File: src/rtl/alu_pkg.sv
// -----------------------------------------------------------------------------
// alu_pkg
// Shared definitions for the ALU result stage:
//   - opcode encodings of the upstream 32-bit combinational ALU
//   - bit positions inside the 4-bit V/Z/N/C status word
//   - 4-bit branch condition codes and their evaluation against NZCV flags
// -----------------------------------------------------------------------------
package alu_pkg;

    localparam int DATA_W = 32;

    // Opcode that produced a result; only OP_ADD carries meaningful V and C.
    typedef enum logic [2:0] {
        OP_ADD  = 3'd0,
        OP_XOR  = 3'd1,
        OP_AND  = 3'd2,
        OP_OR   = 3'd3,
        OP_NOR  = 3'd4,
        OP_SRL  = 3'd5,
        OP_SLL  = 3'd6,
        OP_PASS = 3'd7
    } op_e;

    // Bit positions in both the ALU stat word and the committed flag register.
    localparam int STAT_V = 3;
    localparam int STAT_Z = 2;
    localparam int STAT_N = 1;
    localparam int STAT_C = 0;

    typedef enum logic [3:0] {
        COND_EQ = 4'd0,
        COND_NE = 4'd1,
        COND_CS = 4'd2,
        COND_CC = 4'd3,
        COND_MI = 4'd4,
        COND_PL = 4'd5,
        COND_VS = 4'd6,
        COND_VC = 4'd7,
        COND_HI = 4'd8,
        COND_LS = 4'd9,
        COND_GE = 4'd10,
        COND_LT = 4'd11,
        COND_GT = 4'd12,
        COND_LE = 4'd13,
        COND_AL = 4'd14,
        COND_NV = 4'd15
    } cond_e;

    // Evaluate a condition code against a flag word laid out as {V,Z,N,C}.
    function automatic logic eval_cond(input logic [3:0] code, input logic [3:0] f);
        logic v, z, n, c;
        logic res;
        v   = f[STAT_V];
        z   = f[STAT_Z];
        n   = f[STAT_N];
        c   = f[STAT_C];
        res = 1'b0;
        case (cond_e'(code))
            COND_EQ: res = z;
            COND_NE: res = ~z;
            COND_CS: res = c;
            COND_CC: res = ~c;
            COND_MI: res = n;
            COND_PL: res = ~n;
            COND_VS: res = v;
            COND_VC: res = ~v;
            COND_HI: res = c & ~z;
            COND_LS: res = ~c | z;
            COND_GE: res = (n == v);
            COND_LT: res = (n != v);
            COND_GT: res = ~z & (n == v);
            COND_LE: res = z | (n != v);
            COND_AL: res = 1'b1;
            default: res = 1'b0;  // COND_NV
        endcase
        return res;
    endfunction

endpackage

File: src/rtl/alu_skid_buf.sv
// -----------------------------------------------------------------------------
// alu_skid_buf
// Two-entry FIFO holding {result, dest} between the ALU and its consumer.
// in_ready comes from registered occupancy only, so upstream never sees a
// combinational path from out_ready.
//
// Ports:
//   clk, rst            rising-edge clock, asynchronous active-high reset
//   in_valid/in_ready   upstream handshake (push = in_valid & in_ready)
//   in_result, in_dest  payload written on push
//   out_valid/out_ready downstream handshake (pop = out_valid & out_ready)
//   out_result,out_dest head entry; last popped entry while empty
// -----------------------------------------------------------------------------
module alu_skid_buf
    import alu_pkg::*;
#(
    parameter int DEPTH = 2,   // only 2 is supported: pointers are 1 bit
    parameter int TAG_W = 5
) (
    input  logic              clk,
    input  logic              rst,
    input  logic              in_valid,
    output logic              in_ready,
    input  logic [DATA_W-1:0] in_result,
    input  logic [TAG_W-1:0]  in_dest,
    output logic              out_valid,
    input  logic              out_ready,
    output logic [DATA_W-1:0] out_result,
    output logic [TAG_W-1:0]  out_dest
);

    logic [1:0]        count_q, count_d;
    logic              wr_ptr_q, wr_ptr_d;
    logic              rd_ptr_q, rd_ptr_d;
    logic [DATA_W-1:0] result_q [DEPTH];
    logic [TAG_W-1:0]  dest_q   [DEPTH];

    logic push;
    logic pop;
    logic head_idx;

    assign in_ready  = ~rst & (count_q != 2'(DEPTH));
    assign out_valid = (count_q != 2'd0);
    assign push      = in_valid & in_ready;
    assign pop       = out_valid & out_ready;

    // When empty, the slot behind rd_ptr is the entry popped last, so pointing
    // there keeps out_result/out_dest holding their last values for free.
    assign head_idx   = out_valid ? rd_ptr_q : ~rd_ptr_q;
    assign out_result = result_q[head_idx];
    assign out_dest   = dest_q[head_idx];

    always_comb begin
        // NOTE: every always_comb output gets a default first so no path leaves it unassigned (no latch).
        count_d  = count_q;
        wr_ptr_d = wr_ptr_q;
        rd_ptr_d = rd_ptr_q;
        if (push) begin
            wr_ptr_d = ~wr_ptr_q;
        end
        if (pop) begin
            rd_ptr_d = ~rd_ptr_q;
        end
        case ({push, pop})
            2'b10:   count_d = count_q + 2'd1;
            2'b01:   count_d = count_q - 2'd1;
            default: count_d = count_q;   // idle, or push+pop at count 1
        endcase
    end

    always_ff @(posedge clk or posedge rst) begin
        if (rst) begin
            // NOTE: sequential state uses non-blocking (<=) so all registers update together at the edge.
            count_q  <= 2'd0;
            wr_ptr_q <= 1'b0;
            rd_ptr_q <= 1'b0;
            // NOTE: the storage is reset too: it is only two entries, and the
            // empty-buffer output reads it directly, so it must show zero after reset.
            for (int i = 0; i < DEPTH; i++) begin
                result_q[i] <= '0;
                dest_q[i]   <= '0;
            end
        end else begin
            count_q  <= count_d;
            wr_ptr_q <= wr_ptr_d;
            rd_ptr_q <= rd_ptr_d;
            if (push) begin
                result_q[wr_ptr_q] <= in_result;
                dest_q[wr_ptr_q]   <= in_dest;
            end
        end
    end

endmodule

File: src/rtl/alu_result_stage.sv
// -----------------------------------------------------------------------------
// alu_result_stage
// Registered result stage behind the 32-bit ALU: buffers results in a 2-entry
// skid buffer and commits the architectural NZCV flags at push time.
//
// Optional feature (macro ALU_RESULT_STAGE_COND_EN): adds cond_code/cond_true,
// a combinational branch-condition evaluation on the committed flags.
//
// Ports:
//   clk, rst               rising-edge clock, asynchronous active-high reset
//   in_valid/in_ready      upstream handshake
//   in_result, in_stat     ALU result and {V,Z,N,C} status
//   in_sel, in_flag_we     producing opcode, flag-update enable
//   in_dest                destination tag
//   out_valid/out_ready    downstream handshake
//   out_result, out_dest   head result and tag
//   flags                  committed {V,Z,N,C}
//   cond_code, cond_true   condition select/result (macro only)
// -----------------------------------------------------------------------------
module alu_result_stage
    import alu_pkg::*;
#(
    parameter int DEPTH = 2,
    parameter int TAG_W = 5
) (
    input  logic              clk,
    input  logic              rst,
    input  logic              in_valid,
    output logic              in_ready,
    input  logic [DATA_W-1:0] in_result,
    input  logic [3:0]        in_stat,
    input  logic [2:0]        in_sel,
    input  logic              in_flag_we,
    input  logic [TAG_W-1:0]  in_dest,
    output logic              out_valid,
    input  logic              out_ready,
    output logic [DATA_W-1:0] out_result,
    output logic [TAG_W-1:0]  out_dest,
    output logic [3:0]        flags
`ifdef ALU_RESULT_STAGE_COND_EN
    ,
    input  logic [3:0]        cond_code,
    output logic              cond_true
`endif
);

    logic [3:0] flags_q, flags_d;
    logic       push;

    alu_skid_buf #(
        .DEPTH (DEPTH),
        .TAG_W (TAG_W)
    ) u_skid (
        .clk        (clk),
        .rst        (rst),
        .in_valid   (in_valid),
        .in_ready   (in_ready),
        .in_result  (in_result),
        .in_dest    (in_dest),
        .out_valid  (out_valid),
        .out_ready  (out_ready),
        .out_result (out_result),
        .out_dest   (out_dest)
    );

    assign push = in_valid & in_ready;

    // Flags commit at the push edge. Only ADD produces meaningful V/C, so the
    // logical/shift ops update N and Z and leave V and C untouched.
    always_comb begin
        flags_d = flags_q;
        if (push && in_flag_we) begin
            flags_d[STAT_N] = in_stat[STAT_N];
            flags_d[STAT_Z] = in_stat[STAT_Z];
            if (in_sel == OP_ADD) begin
                flags_d[STAT_V] = in_stat[STAT_V];
                flags_d[STAT_C] = in_stat[STAT_C];
            end
        end
    end

    always_ff @(posedge clk or posedge rst) begin
        if (rst) begin
            flags_q <= 4'b0000;
        end else begin
            flags_q <= flags_d;
        end
    end

    assign flags = flags_q;

`ifdef ALU_RESULT_STAGE_COND_EN
    // Gated by rst so codes such as AL/NE do not read 1 during reset.
    assign cond_true = ~rst & eval_cond(cond_code, flags_q);
`endif

endmodule
File: config.mk
export PLATFORM = asap7
export DESIGN_NAME = alu_result_stage
export DESIGN_NICKNAME = d
export VERILOG_FILES = /design/src/rtl/alu_pkg.sv /design/src/rtl/alu_skid_buf.sv /design/src/rtl/alu_result_stage.sv
export SDC_FILE = /design/constraint.sdc
export NUM_CORES = 1
export LEC_CHECK = 0
export CAP_MARGIN = 10
export CORE_MARGIN = 2.5
export CORE_UTILIZATION = 57
export CORNER = BC
export DETAILED_ROUTE_END_ITERATION = 7
export DONT_BUFFER_PORTS = 1
export MAX_ROUTING_LAYER = M5
export PLACE_DENSITY_LB_ADDON = 0.25
export REMOVE_ABC_BUFFERS = 1
export SETUP_SLACK_MARGIN = 30.0
export SLEW_MARGIN = 20
export SYNTH_ARGS = -nofsm -noshare
export SYNTH_HDL_FRONTEND = slang
export SYNTH_SLANG_ARGS = --single-unit
File: constraint.sdc
# times in ps, capacitances in fF
create_clock -name clk -period 210 [get_ports clk]
set_input_delay 10.5 -clock clk [delete_from_list [all_inputs] [get_ports clk]]
set_output_delay 10.5 -clock clk [all_outputs]
set_load 3 [all_outputs]
File: asap7_excerpts/config.mk
# Excerpt of asap7/config.mk
# The design's config.mk overrides what is set with ?=.
export DONT_USE_CELLS          = *x1p*_ASAP7* *xp*_ASAP7*
export DONT_USE_CELLS          += SDF* ICG*
export PLACE_DENSITY ?= 0.60
export MIN_ROUTING_LAYER       ?= M2
export MIN_CLK_ROUTING_LAYER   ?= M4
export MAX_ROUTING_LAYER       ?= M7
File: asap7_excerpts/tech.lef
# Excerpt of asap7/lef/asap7_tech_1x_201209.lef
LAYER M1
  TYPE ROUTING ;
  DIRECTION VERTICAL ;
  PITCH 0.036 ;
  WIDTH 0.018 ;
END M1
LAYER M2
  TYPE ROUTING ;
  DIRECTION HORIZONTAL ;
  WIDTH 0.018 ;
  PITCH 0.045 0.036 ;
END M2
LAYER M3
  TYPE ROUTING ;
  DIRECTION VERTICAL ;
  PITCH 0.036 ;
  WIDTH 0.018 ;
END M3
LAYER M4
  TYPE ROUTING ;
  DIRECTION HORIZONTAL ;
  PITCH 0.048 ;
  WIDTH 0.024 ;
END M4
LAYER M5
  TYPE ROUTING ;
  DIRECTION VERTICAL ;
  PITCH 0.048 ;
  WIDTH 0.024 ;
END M5
LAYER M6
  TYPE ROUTING ;
  DIRECTION HORIZONTAL ;
  PITCH 0.064 ;
  WIDTH 0.032 ;
END M6
LAYER M7
  TYPE ROUTING ;
  DIRECTION VERTICAL ;
  PITCH 0.064 ;
  WIDTH 0.032 ;
  TYPE ROUTING ;
  DIRECTION VERTICAL ;
END M7
# Excerpt of asap7/lef/asap7sc7p5t_28_R_1x_220121a.lef
SITE asap7sc7p5t
  CLASS CORE ;
  SIZE 0.054 BY 0.270 ;
END asap7sc7p5t
File: asap7_excerpts/setRC.tcl
# Excerpt of asap7/setRC.tcl
# kohm/um and fF/um, for estimates until the routed wires are extracted.
set_layer_rc -layer M2 -resistance 4.62311E-02 -capacitance 1.84542E-01
set_layer_rc -layer M3 -resistance 3.63251E-02 -capacitance 1.53955E-01
set_layer_rc -layer M4 -resistance 2.03083E-02 -capacitance 1.89434E-01
set_layer_rc -layer M5 -resistance 1.93005E-02 -capacitance 1.71593E-01
set_layer_rc -layer M6 -resistance 1.18619E-02 -capacitance 1.76146E-01
set_layer_rc -layer M7 -resistance 1.25311E-02 -capacitance 1.47030E-01
set_wire_rc -signal -resistance 3.23151E-02 -capacitance 1.73323E-01
set_wire_rc -clock -resistance 5.13971E-02 -capacitance 1.44549E-01
File: asap7_excerpts/cells.lib
/* Excerpt of the cell library that the flow read, with its values unchanged. It holds, for a
   selection of cell families, the type with the most total area after synthesis of the first run.
   It also covers part of the worst setup path after layout of the first run. Some of that path's
   arcs have their delay table, with only the index points near the path's slews and loads. Of an
   arc's conditions, only those that set its delay on the path are kept. Units and nominal
   conditions, the same in each file, are given once. Other cells, attributes and tables are
   omitted. */
/* asap7/lib/NLDM/asap7sc7p5t_AO_RVT_FF_nldm_211120.lib.gz */
library (asap7sc7p5t_AO_RVT_FF_nldm_211120) {
  delay_model : table_lookup;
  capacitive_load_unit (1,ff);
  leakage_power_unit : "1pW";
  time_unit : "1ps";
  voltage_unit : "1V";
  nom_temperature : 0;
  nom_voltage : 0.77;
  operating_conditions (PVT_0P77V_0C) {
    process : 1;
    temperature : 0;
    voltage : 0.77;
  }
  cell (AO21x1_ASAP7_75t_R) {
    area : 0.08748;
    leakage_power () {
      value : 82.0151;
    }
    pin (Y) {
      direction : output;
      function : "(A1 * A2) + (B)";
    }
    pin (A1) {
      direction : input;
      capacitance : 0.620008;
    }
    pin (A2) {
      direction : input;
      capacitance : 0.634173;
    }
    pin (B) {
      direction : input;
      capacitance : 0.634463;
    }
  }
}
/* asap7/lib/NLDM/asap7sc7p5t_INVBUF_RVT_FF_nldm_220122.lib.gz */
library (asap7sc7p5t_INVBUF_RVT_FF_nldm_211120) {
  lu_table_template (delay_template_7x7_x1) {
    variable_1 : input_net_transition;
    variable_2 : total_output_net_capacitance;
  }
  cell (BUFx3_ASAP7_75t_R) {
    area : 0.08748;
    pin (Y) {
      direction : output;
      function : "A";
      timing () {
        related_pin : "A";
        timing_sense : positive_unate;
        timing_type : combinational;
        cell_fall (delay_template_7x7_x1) {
          index_1 ("5, 10, 20, 40, 80");
          index_2 ("1.44, 2.88, 5.76, 11.52");
          values ( \
            "12.1753, 13.7857, 16.5021, 21.2998", \
            "13.7892, 15.4008, 18.1104, 22.91", \
            "16.8735, 18.4813, 21.196, 26.0084", \
            "21.4569, 23.1935, 26.0286, 30.9357", \
            "27.9178, 29.7985, 32.795, 37.8172" \
          );
        }
      }
    }
    pin (A) {
      direction : input;
      capacitance : 0.693513;
    }
  }
}
/* asap7/lib/NLDM/asap7sc7p5t_OA_RVT_FF_nldm_211120.lib.gz */
library (asap7sc7p5t_OA_RVT_FF_nldm_211120) {
  lu_table_template (delay_template_7x7_x1) {
    variable_1 : input_net_transition;
    variable_2 : total_output_net_capacitance;
  }
  cell (OA21x2_ASAP7_75t_R) {
    area : 0.10206;
    leakage_power () {
      value : 118.393;
    }
    pin (Y) {
      direction : output;
      function : "(A1 * B) + (A2 * B)";
      timing () {
        related_pin : "B";
        timing_sense : positive_unate;
        timing_type : combinational;
        when : "(A1 * !A2)";
        cell_rise (delay_template_7x7_x1) {
          index_1 ("5, 10, 20, 40");
          index_2 ("2.88, 5.76, 11.52");
          values ( \
            "18.7715, 23.1502, 31.1067", \
            "19.688, 24.067, 32.0298", \
            "21.4773, 25.8598, 33.8223", \
            "24.3251, 28.7729, 36.8195" \
          );
        }
      }
    }
    pin (A1) {
      direction : input;
      capacitance : 0.618357;
    }
    pin (A2) {
      direction : input;
      capacitance : 0.64849;
    }
    pin (B) {
      direction : input;
      capacitance : 0.636321;
    }
  }
}
/* asap7/lib/NLDM/asap7sc7p5t_SIMPLE_RVT_FF_nldm_211120.lib.gz */
library (asap7sc7p5t_SIMPLE_RVT_FF_nldm_250407) {
  lu_table_template (delay_template_7x7) {
    variable_1 : input_net_transition;
    variable_2 : total_output_net_capacitance;
  }
  cell (NAND2x2_ASAP7_75t_R) {
    area : 0.1458;
    cell_leakage_power : 146.047;
    leakage_power () {
      value : 146.047;
    }
    pin (Y) {
      direction : output;
      function : "(!A) + (!B)";
      timing () {
        related_pin : "B";
        timing_sense : negative_unate;
        timing_type : combinational;
        cell_rise (delay_template_7x7) {
          index_1 ("20, 40");
          index_2 ("5.76, 11.52");
          values ( \
            "17.418, 25.23", \
            "22.9483, 32.1045" \
          );
        }
      }
    }
    pin (A) {
      direction : input;
      capacitance : 2.09909;
    }
    pin (B) {
      direction : input;
      capacitance : 2.22176;
    }
  }
  cell (XOR2x2_ASAP7_75t_R) {
    area : 0.16038;
    pin (Y) {
      direction : output;
      function : "(A * !B) + (!A * B)";
      timing () {
        related_pin : "B";
        timing_sense : non_unate;
        timing_type : combinational;
        cell_fall (delay_template_7x7) {
          index_1 ("20, 40, 80");
          index_2 ("2.88, 5.76, 11.52, 23.04");
          values ( \
            "24.8665, 29.104, 36.4621, 50.1821", \
            "28.8467, 33.1533, 40.5727, 54.3173", \
            "34.8474, 39.2838, 46.8419, 60.6801" \
          );
        }
      }
    }
    pin (A) {
      direction : input;
      capacitance : 0.995826;
    }
    pin (B) {
      direction : input;
      capacitance : 1.08174;
    }
  }
}
/* asap7/lib/NLDM/asap7sc7p5t_SEQ_RVT_FF_nldm_220123.lib */
library (asap7sc7p5t_SEQ_RVT_FF_nldm_220123) {
  lu_table_template (delay_template_7x7) {
    variable_1 : input_net_transition;
    variable_2 : total_output_net_capacitance;
  }
  cell (DFFASRHQNx1_ASAP7_75t_R) {
    area : 0.37908;
    leakage_power () {
      value : 190.671;
    }
    pin (QN) {
      direction : output;
      function : "IQN";
      timing () {
        related_pin : "CLK";
        timing_sense : non_unate;
        timing_type : rising_edge;
        cell_fall (delay_template_7x7) {
          index_1 ("10, 20, 40, 80");
          index_2 ("2.88, 5.76");
          values ( \
            "48.2945, 57.9249", \
            "51.0991, 60.73", \
            "55.2367, 64.8754", \
            "60.7485, 70.3828" \
          );
        }
      }
    }
    pin (CLK) {
      direction : input;
      capacitance : 0.503152;
    }
    pin (D) {
      direction : input;
      capacitance : 0.623429;
    }
    pin (RESETN) {
      direction : input;
      capacitance : 0.802909;
    }
    pin (SETN) {
      direction : input;
      capacitance : 1.16446;
    }
    ff (IQN,IQNN) {
      clear : "!SETN";
      clocked_on : "CLK";
      next_state : "!D";
      preset : "!RESETN";
    }
  }
}
# Cells and area after synthesis of the first run, for the excerpt's cell types
[synth_cells_by_type] lib_cell="DFFASRHQNx1" n=82 total_area_um2=31.085
[synth_cells_by_type] lib_cell="OA21x2" n=115 total_area_um2=11.737
[synth_cells_by_type] lib_cell="NAND2x2" n=32 total_area_um2=4.666
[synth_cells_by_type] lib_cell="AO21x1" n=41 total_area_um2=3.587
[synth_cells_by_type] lib_cell="BUFx3" n=7 total_area_um2=0.612
[synth_cells_by_type] lib_cell="other types (19)" n=173 total_area_um2=12.626
[synth_cells_by_type] lib_cell="total" n=450 total_area_um2=64.312

# Worst setup path after layout of the first run, arc by arc
# Loads are pin plus wire capacitance. Wire resistance can move a delay away from a plain table lookup.
[layout_path_start] path_type="flip-flop to output port" launch_clk_at_ps=48.7
[layout_arcs] lib_cell="DFFASRHQNx1" arc="CLK to QN" edge_in_out="rise to fall" input_wire_delay_ps=0.0 in_slew_ps=30.8 fanout=2 load_fF=3.34 arc_delay_ps=54.7
[layout_arcs] lib_cell="NAND2x2" arc="B to Y" edge_in_out="fall to rise" input_wire_delay_ps=0.3 in_slew_ps=29.9 fanout=3 load_fF=6.54 arc_delay_ps=20.6
[layout_arcs] lib_cell="XOR2x2" arc="B to Y" edge_in_out="rise to fall" input_wire_delay_ps=1.3 in_slew_ps=29.4 fanout=6 load_fF=7.38 arc_delay_ps=32.7
[layout_arcs] lib_cell="BUFx3" arc="A to Y" edge_in_out="fall to fall" input_wire_delay_ps=0.8 in_slew_ps=24.5 fanout=2 load_fF=2.56 arc_delay_ps=19.0
[layout_arcs] lib_cell="BUFx3" arc="A to Y" edge_in_out="fall to fall" input_wire_delay_ps=0.4 in_slew_ps=8.5 fanout=4 load_fF=5.06 arc_delay_ps=16.7
[layout_arcs] lib_cell="NAND2x1" arc="B to Y" edge_in_out="fall to rise" input_wire_delay_ps=0.6 in_slew_ps=12.5 fanout=1 load_fF=0.70 arc_delay_ps=8.3
[layout_arcs] lib_cell="OA21x2" arc="B to Y" edge_in_out="rise to rise" input_wire_delay_ps=0.1 in_slew_ps=12.9 fanout=1 load_fF=4.34 arc_delay_ps=21.7
[layout_capture] arrival_ps=227.5 required_time_ps=199.5 setup_slack_ps=-28.0

==> results.json, run 1 <==
{
  "crit_arrival_ps": 227,
  "m4_usage_pct": 3.15,
  "htreeDepth": 3,
  "crit_family": "flip-flops",
  "critPathCaptureType": "primary output",
  "worstHoldStart": "in_result[30]",
  "pwr-share-comb_pct": 59.1,
  "reg2reg_slack_ps": -1,
  "layout_common_cells": "BUFx2 (189), OA21x2 (115), DFFASRHQNx1 (82), TIEHIx1 (82), INVx1 (81)",
  "cp-endpoint": "out_result[27]",
  "crit_fanout": 6,
  "cts_tree": "built",
  "wl_mm": 1.82,
  "drt-initial-drc-count": 170,
  "clk_path_buf_depth": 2,
  "cts_made_buffers": 9,
  "setup.worst_path.start_class": "register",
  "use_m3_pct": 15.7,
  "crit_cells": 6,
  "peakVddDrop_mv": 22.7,
  "fin_crit_ps": 238,
  "io_pins": 92,
  "finalPower_mw": 3.86,
  "placed_cell_area_um2": 68.5,
  "m2_usage_pct": 16.4,
  "netSwitchingPower_mw": 1.59,
  "grt_setup_unrepaired": "true",
  "syn_to_final_growth_pct": 40.8,
  "stdcell_count": 831,
  "worstRegToRegCells": 8,
  "cts.sink_count": 82,
  "startpoint": "u_skid.count_q[0]$_DFFE_PP0P_",
  "drv_cap": 0,
  "synthCells": 450,
  "grt_max_degree": 83,
  "clkSlewWorstSetupHoldPaths_ps": 31,
  "final_cell_area_um2": 90.5,
  "top_usage_layer": "M2",
  "vias": 5432,
  "critPathKind": "reg -> out",
  "clock_latency_ps": 49,
  "wire_per_inst_um": 2.19,
  "nets": 799,
  "outcome": "finished, violations left",
  "cpMostUsedCell": "BUFx3",
  "grt_use_total_pct": 10.1,
  "holdWs_ps": 2.96,
  "final_common_cell": "BUFx2",
  "postSynthAreaPerCell_um2": 0.143,
  "tightest_slew_ps": 167,
  "fill_cells": 435,
  "setup_viol": 44,
  "syn-cell-area_um2": 64.3,
  "clockRootBuffer": "BUFx2",
  "die_w_um": 15.6,
  "drtAntennaViolNets": 0,
  "drcViolationCount": 0,
  "ys_seq_area_share_pct": 48.3,
  "maxSlewHeadroom_pct": 47.8,
  "n_antenna_cell": 0,
  "fin_ws_ps": -28.0,
  "hpwl_um": 944,
  "hold_class": "in -> reg",
  "grt_pass1_wl_mm": 2.44,
  "final_util_pct": 83.4,
  "yosys_warnings": 1,
  "grt.overflow.total": 0,
  "timing_hold_violations_final": 0,
  "path_cells": "NAND2x2 > XOR2x2 > BUFx3 > BUFx3 > NAND2x1 > OA21x2",
  "power_frac_clock_pct": 9.1,
  "core_um2": 109,
  "drive_gt1_share_pct": 55.4,
  "violations": "negative setup slack",
  "via_per_inst": 6.54,
  "r2r-start": "u_skid.count_q[0]$_DFFE_PP0P_",
  "critPathMaxStageDelay_ps": 55,
  "dp.cells": 591,
  "crit_buf_inv": 2,
  "post-place-ws_ps": 9.97,
  "leakagePower_nw": 50.0,
  "first_global_vias": 4602,
  "netSwitchingFraction_pct": 41.1,
  "maxSlewViolCount": 0,
  "seq_power_share_pct": 31.8,
  "fin_worst_skew_ps": 5.52,
  "internal-power_mw": 2.28,
  "rr_endpoint": "u_skid.result_q[9]$_DFFE_PP0P_",
  "ys_types": 24,
  "critPathRequiredTime_ps": 200,
  "initial_core_util_pct": 59.2,
  "slowest_stage": "DFFASRHQNx1",
  "finalCritPeriodShare_pct": 113,
  "dieArea_um2": 244,
  "power.density_nw_per_um2": 42700,
  "std_cell_rows": 38,
  "ys_seq_elements": 82,
  "gp_congestion": 0.574,
  "drt_first_pass_iters": 4,
  "io_buffers": 0,
  "fmax_mhz": 4200,
  "fin_tns_setup_ps": -863,
  "die_height_um": 15.6
}
## logic make-up (layout without fill, tap and decap cells)
kind of cell	Yosys count	in the layout	synth area share, %
compound gates	160	160	24.8
xor+xnor	3	3	0.771
buf+inv	115	339	10.9
flops	82	82	48.3
other cells	1	82	0.0680
simple gates	89	89	15.1
## state kept, by name, indices dropped and copies added, names as in the netlist
signal,cells
u_skid.result_q,64
u_skid.dest_q,10
flags,4
u_skid.count_q,2
u_skid.rd_ptr_q,1
u_skid.wr_ptr_q,1
## cell usage after synthesis
cell type	n	area share [%]
OA21x2	115	18
XNOR2x2	2	0.50
OR4x1	1	0.16
INVx2	2	0.18
AO32x1	1	0.18
NOR2x2	1	0.23
NAND2x2	32	7.3
OA211x2	1	0.18
OR3x1	39	5.3
BUFx3	7	0.95
TIEHIx1	1	0.068
NAND2x1	9	1.2
AO21x1	41	5.6
XOR2x1	1	0.27
AO211x2	1	0.36
BUFx2	16	1.8
INVx1	81	5.5
AO221x1	1	0.23
BUFx6f	5	1.1
NOR2x1	3	0.41
BUFx12f	3	1.2
DFFASRHQNx1	82	48
AND2x2	4	0.54
INVx3	1	0.11
## routing by layer
layer	wire length, um	vias up
M7	0	-
M6	0	0
M5	68	0
M4	252	63
M3	922	477
M2	576	2930
M1	-	1962
## power groups by stage
stage | registers, mW | logic [mW] | clock network, mW
6_report | 1.23 | 2.29 | 0.351
4_1_cts | 1.22 | 2.12 | 0.346
2_1_floorplan | 1.29 | 1.50 | 0
3_5_place_dp | 1.25 | 1.97 | 0
5_1_grt | 1.24 | 2.37 | 0.365
3_3_place_gp | 1.24 | 1.95 | 0
## area by class of cell
class                   instances  area [um2]  area share (%)
repair buffers                239        22.0            24.3
tie cells                      82        3.59            3.96
inverters                      84        3.75            4.14
flip-flops and latches         82        31.1            34.3
clock buffers                  15        1.46            1.61
well taps                      76        2.22            2.45
clock inverters                 1      0.0729          0.0805
multi-input cells             252        26.4            29.1
## worst min path at each step
stage	end	slack, ps	depth (start not counted)
CTS	flags[2]$_DFFE_PP0P_	-27	2
detailed placement	flags[2]$_DFFE_PP0P_	16	1
finish	u_skid.result_q[62]$_DFFE_PP0P_	3	4
global placement	flags[2]$_DFFE_PP0P_	16	1
floorplan	u_skid.dest_q[5]$_DFFE_PP0P_	15	1
global route	u_skid.result_q[62]$_DFFE_PP0P_	-0.07	4
## tightest hold or removal path, cell delays in order
cell    delay [ps]
BUFx2           10
BUFx2           14
BUFx2           14
OA21x2          16
## what timing repair did
item                                    in CTS  in global routing
cloned                                      10                 12
endpoints found under the setup margin      98                119
hold endpoints to repair                   163                 61
setup buffers                                8                 17
hold buffers                               126                 51
pin swaps                                   25                 14
gates resized for setup                     43                 42
No activity file was read; power rests on OpenSTA's default activity.
==> run 2, diff against run 1 <==
--- a/config.mk
+++ b/config.mk
@@ -7,15 +7,15 @@
 export LEC_CHECK = 0
 export CAP_MARGIN = 10
 export CORE_MARGIN = 2.5
-export CORE_UTILIZATION = 57
+export CORE_UTILIZATION = 35
 export CORNER = BC
+export CTS_BUF_LIST = BUFx8_ASAP7_75t_R
 export DETAILED_ROUTE_END_ITERATION = 7
 export DONT_BUFFER_PORTS = 1
 export MAX_ROUTING_LAYER = M5
 export PLACE_DENSITY_LB_ADDON = 0.25
 export REMOVE_ABC_BUFFERS = 1
 export SETUP_SLACK_MARGIN = 30.0
-export SLEW_MARGIN = 20
 export SYNTH_ARGS = -nofsm -noshare
 export SYNTH_HDL_FRONTEND = slang
 export SYNTH_SLANG_ARGS = --single-unit
==> results.json, run 2 (same netlist as run 1, synthesis figures left out) <==
{
  "leakagePower_nw": 49.3,
  "tightest_slew_ps": 164,
  "io_buffers": 0,
  "startpoint": "u_skid.count_q[1]$_DFFE_PP0P_",
  "slowest_stage": "DFFASRHQNx1",
  "grt_use_total_pct": 7.45,
  "cts_made_buffers": 9,
  "drv_cap": 0,
  "holdWs_ps": 1.75,
  "initial_core_util_pct": 36.0,
  "clock_latency_ps": 41,
  "fin_crit_ps": 221,
  "drt-initial-drc-count": 57,
  "r2r-start": "u_skid.count_q[0]$_DFFE_PP0P_",
  "gp_congestion": 0.560,
  "dp.cells": 613,
  "fin_ws_ps": -11.1,
  "critPathKind": "reg -> out",
  "io_pins": 92,
  "core_um2": 179,
  "fin_worst_skew_ps": 2.90,
  "grt_pass1_wl_mm": 2.50,
  "cp-endpoint": "out_dest[0]",
  "std_cell_rows": 49,
  "cts_tree": "built",
  "fin_tns_setup_ps": -253,
  "wl_mm": 1.73,
  "grt.overflow.total": 0,
  "regArea_um2": 31.1,
  "clockRootBuffer": "BUFx8",
  "stdcell_count": 798,
  "drt_first_pass_iters": 3,
  "multi_input_comb_area_um2": 26.5,
  "drcViolationCount": 0,
  "n_antenna_cell": 0,
  "cpMostUsedCell": "NAND2x2",
  "cts.sink_count": 82,
  "die_w_um": 18.6,
  "drtAntennaViolNets": 0,
  "outcome": "finished, violations left",
  "first_global_vias": 4594,
  "largest-register": "u_skid.result_q",
  "wire_per_inst_um": 2.17,
  "timing_hold_violations_final": 0,
  "fmax_mhz": 4520,
  "layout_common_cells": "BUFx2 (130), OA21x2 (115), INVx1 (83), DFFASRHQNx1 (82), TIEHIx1 (82)",
  "grt_max_degree": 83,
  "clkSlewWorstSetupHoldPaths_ps": 13,
  "power.density_nw_per_um2": 46800,
  "maxSlewHeadroom_pct": 48.8,
  "reg2reg_slack_ps": 4,
  "clk_path_buf_depth": 2,
  "via_per_inst": 6.11,
  "peakVddDrop_mv": 15.9,
  "final_common_cell": "BUFx2",
  "dieArea_um2": 344,
  "crit_arrival_ps": 211,
  "nets": 744,
  "crit_fanout": 6,
  "critPathRequiredTime_ps": 200,
  "hold_class": "in -> async",
  "hpwl_um": 993,
  "vias": 4877,
  "post-place-ws_ps": 23.8,
  "fill_cells": 889,
  "drive_gt1_share_pct": 51.9,
  "rr_endpoint": "u_skid.result_q[27]$_DFFE_PP0P_",
  "setup_viol": 37,
  "grt_setup_unrepaired": "true",
  "path_cells": "NAND2x2 > XOR2x2 > BUFx6f > BUFx16f > NAND2x2 > OA21x2",
  "htreeDepth": 3,
  "setup.worst_path.start_class": "register",
  "largest_reg_flops": 64,
  "die_height_um": 18.6,
  "syn_to_final_growth_pct": 37.8,
  "worstRegToRegCells": 8,
  "maxSlewViolCount": 0,
  "critPathCaptureType": "primary output",
  "finalCritPeriodShare_pct": 105,
  "critPathMaxStageDelay_ps": 50,
  "violations": "negative setup slack"
}
## run 2: changes by cell type in the layout (fill, tap and decap cells not counted), moves of 2 or more
| cell | change |
|---|---|
| INVx3 | +2 |
| BUFx16f | +3 |
| BUFx3 | -7 |
| INVx1 | +2 |
| BUFx8 | +8 |
| BUFx6f | -3 |
| BUFx2 | -59 |
| NAND2x1 | -3 |
| BUFx24 | +2 |
| BUFx4f | -2 |
| NAND2x2 | +3 |
## run 2: per-stage QoR
step	utilization, %	total power [mW]	area (um2)
floorplan	-	2.79	64.6
global placement	39.1	3.27	69.8
detailed placement	39.1	3.28	69.8
CTS	47.0	3.98	83.9
global route	49.6	4.30	88.6
finish	49.6	4.15	88.6
## run 2: layout make-up
cell class / instances / area share [%]
Clock inverter: 7 / 0.510
Multi-Input combinational cell: 252 / 29.9
Inverter: 84 / 4.23
Tie cell: 82 / 4.05
Sequential cell: 82 / 35.1
Timing Repair Buffer: 184 / 21.3
Clock buffer: 9 / 1.78
Tap cell: 98 / 3.22
## run 2: what timing repair did
| item | CTS | global route |
|---|---|---|
| setup buffers | 8 | 11 |
| gates resized for setup | 22 | 51 |
| pin swaps | 15 | 45 |
| hold buffers | 129 | 1 |
| endpoints found under the setup margin | 78 | 112 |
| hold endpoints to repair | 163 | 15 |
| gates cloned | 7 | 13 |
## run 2: worst min-delay path by stage
stage               slack (ps)                            end        from
floorplan                   15   u_skid.dest_q[5]$_DFFE_PP0P_  in_dest[0]
global placement            16           flags[2]$_DFFE_PP0P_  in_stat[2]
detailed placement          16           flags[1]$_DFFE_PP0P_  in_stat[1]
CTS                        0.5  u_skid.count_q[0]$_DFFE_PP0P_         rst
global route                 2           flags[2]$_DFFE_PP0P_  in_flag_we
finish                       2  u_skid.count_q[1]$_DFFE_PP0P_         rst
## run 2: critical path, delay by kind of cell (launching register included)
family          cells  cell delay [ps]
flops               1               50
buf+inv             2               37
xor+xnor            1               32
simple gates        2               23
compound gates      1               21
## run 2: power by group
group          internal [mW]  leakage [nW]  total (mW)  switching (mW)
sequential              1.03          10.0        1.23           0.197
combinational           1.29          37.7        2.50            1.21
clock                  0.207          1.65       0.427           0.219
## run 2: metal layers
metal / GRT usage [%] / routed length (um)
M7: - / 0
M6: - / 0
M5: 1.98 / 65
M4: 2.67 / 190
M3: 11.0 / 799
M2: 12.4 / 674
==> run 3, diff against run 2 <==
--- a/config.mk
+++ b/config.mk
@@ -13,7 +13,7 @@
 export DETAILED_ROUTE_END_ITERATION = 7
 export DONT_BUFFER_PORTS = 1
 export MAX_ROUTING_LAYER = M5
-export PLACE_DENSITY_LB_ADDON = 0.25
+export PLACE_DENSITY = 0.6
 export REMOVE_ABC_BUFFERS = 1
 export SETUP_SLACK_MARGIN = 30.0
 export SYNTH_ARGS = -nofsm -noshare
==> results.json, run 3 (same netlist as run 1, synthesis figures left out) <==
{
  "critPathCaptureType": "primary output",
  "tightest_slew_ps": 163,
  "drtAntennaViolNets": 0,
  "r2r-start": "u_skid.count_q[0]$_DFFE_PP0P_",
  "largest_reg_flops": 64,
  "drv_cap": 0,
  "grt_max_degree": 65,
  "fin_crit_ps": 214,
  "dieArea_um2": 344,
  "timing_hold_violations_final": 0,
  "htreeDepth": 3,
  "regArea_um2": 31.1,
  "placed_cell_area_um2": 70.1,
  "multi_input_comb_area_um2": 26.5,
  "wl_mm": 1.72,
  "slowest_stage": "DFFASRHQNx1",
  "vias": 4913,
  "n_antenna_cell": 0,
  "critPathKind": "reg -> out",
  "hold_class": "in -> reg",
  "finalCritPeriodShare_pct": 102,
  "critPathMaxStageDelay_ps": 49,
  "drcViolationCount": 0,
  "drive_gt1_share_pct": 51.6,
  "setup.worst_path.start_class": "register",
  "drt-initial-drc-count": 102,
  "clkSlewWorstSetupHoldPaths_ps": 13,
  "clk_path_buf_depth": 2,
  "crit_family": "flip-flops",
  "worstHoldStart": "in_flag_we",
  "die_height_um": 18.6,
  "drt_first_pass_iters": 4,
  "syn_to_final_growth_pct": 36.0,
  "std_cell_rows": 49,
  "layout_common_cells": "BUFx2 (133), OA21x2 (115), INVx1 (83), DFFASRHQNx1 (82), TIEHIx1 (82)",
  "fill_cells": 901,
  "path_cells": "NAND2x2 > XOR2x2 > BUFx3 > NAND2x1 > OA21x2",
  "power.density_nw_per_um2": 45500,
  "gp_congestion": 0.567,
  "grt_use_total_pct": 7.54,
  "grt.overflow.total": 0,
  "outcome": "finished, violations left",
  "maxSlewHeadroom_pct": 49.2,
  "io_buffers": 0,
  "fmax_mhz": 4680,
  "die_w_um": 18.6,
  "fin_ws_ps": -3.79,
  "clock_latency_ps": 41,
  "io_pins": 92,
  "final_cell_area_um2": 87.5,
  "grt_pass1_wl_mm": 2.54,
  "fin_worst_skew_ps": 2.22,
  "crit_arrival_ps": 203,
  "first_global_vias": 4737,
  "nets": 747,
  "maxSlewViolCount": 0,
  "startpoint": "u_skid.count_q[1]$_DFFE_PP0P_",
  "via_per_inst": 6.13,
  "largest-register": "u_skid.result_q",
  "violations": "negative setup slack",
  "crit_buf_inv": 1,
  "peakVddDrop_mv": 7.72,
  "final_common_cell": "BUFx2",
  "grt_setup_unrepaired": "true",
  "cts_made_buffers": 9,
  "leakagePower_nw": 47.6,
  "core_um2": 179,
  "clockRootBuffer": "BUFx8",
  "setup_viol": 25,
  "cts.sink_count": 82,
  "fin_tns_setup_ps": -43.1,
  "crit_fanout": 7,
  "wire_per_inst_um": 2.14,
  "hpwl_mm": 1.05,
  "critPathRequiredTime_ps": 200,
  "initial_core_util_pct": 36.0,
  "cts_tree": "built"
}
==> run 3: repair_timing <==
| action | 4_1_cts | 5_1_grt |
|---|---|---|
| setup endpoints to repair | 101 | 116 |
| pin swaps | 36 | 44 |
| gates cloned | 6 | 8 |
| endpoints found under the hold margin | 99 | 0 |
| hold buffers | 131 | 0 |
| setup buffers | 13 | 4 |
| resized for setup | 30 | 32 |
==> run 3: where the power goes <==
group / leakage (nW) / internal (mW) / switching [mW] / total, mW
Combinational: 35.5 / 1.10 / 1.16 / 2.26
Clock: 2.06 / 0.283 / 0.206 / 0.489
Sequential: 10.0 / 1.03 / 0.197 / 1.23
==> run 3: per-layer routing <==
layer	wire, um	up-vias	track usage, %
M4	186	59	2.66
M5	71	0	2.00
M6	0	0	-
M2	642	2730	12.4
M1	-	1859	-
M3	817	265	11.3
M7	0	-	-
==> run 3: path summary, 6_finish.rpt <==
path                                              endpoint  slack, ps  cells past startpoint
setup / recovery                            out_result[26]         -4                      5
hold / removal                        flags[1]$_DFFE_PP0P_          5                      4
setup reg to reg           u_skid.result_q[62]$_DFFE_PP0P_         14                      8
hold reg to reg            u_skid.result_q[27]$_DFFE_PP0P_         53                      2
max in group asynchronous  u_skid.result_q[50]$_DFFE_PP0P_        143                      4
min in group asynchronous   u_skid.result_q[1]$_DFFE_PP0P_          8                      4
==> run 3: area by class of cell <==
class                      count  share of cell area (%)
sequential                    82                    35.5
multi-input combinational    253                    30.3
timing repair buffer         186                    19.8
inverter                      84                    4.27
tie                           82                    4.10
tap                           98                    3.27
clock buffer                  13                    2.60
clock inverter                 3                   0.183
==> run 3: stage by stage <==
step | utilization (%) | power (mW) | hold WS (ps) | instances | worst slack [ps]
finish | 49.0 | 3.98 | 4.62 | 801 | -3.79
global route | 49.0 | 4.13 | 2.36 | 801 | -12.8
CTS | 47.6 | 3.97 | 3.34 | 789 | -5.71
detailed placement | 39.2 | 3.30 | 7.07 | 623 | 19.6
global placement | 39.2 | 3.28 | 6.84 | 623 | 21.2
floorplan | - | 2.79 | 15.4 | 500 | -201
==> run 3: tightest hold or removal path, stage by stage <==
cell     delay (ps)
BUFx2            10
BUFx2            15
NAND2x2           6
OA21x2           16
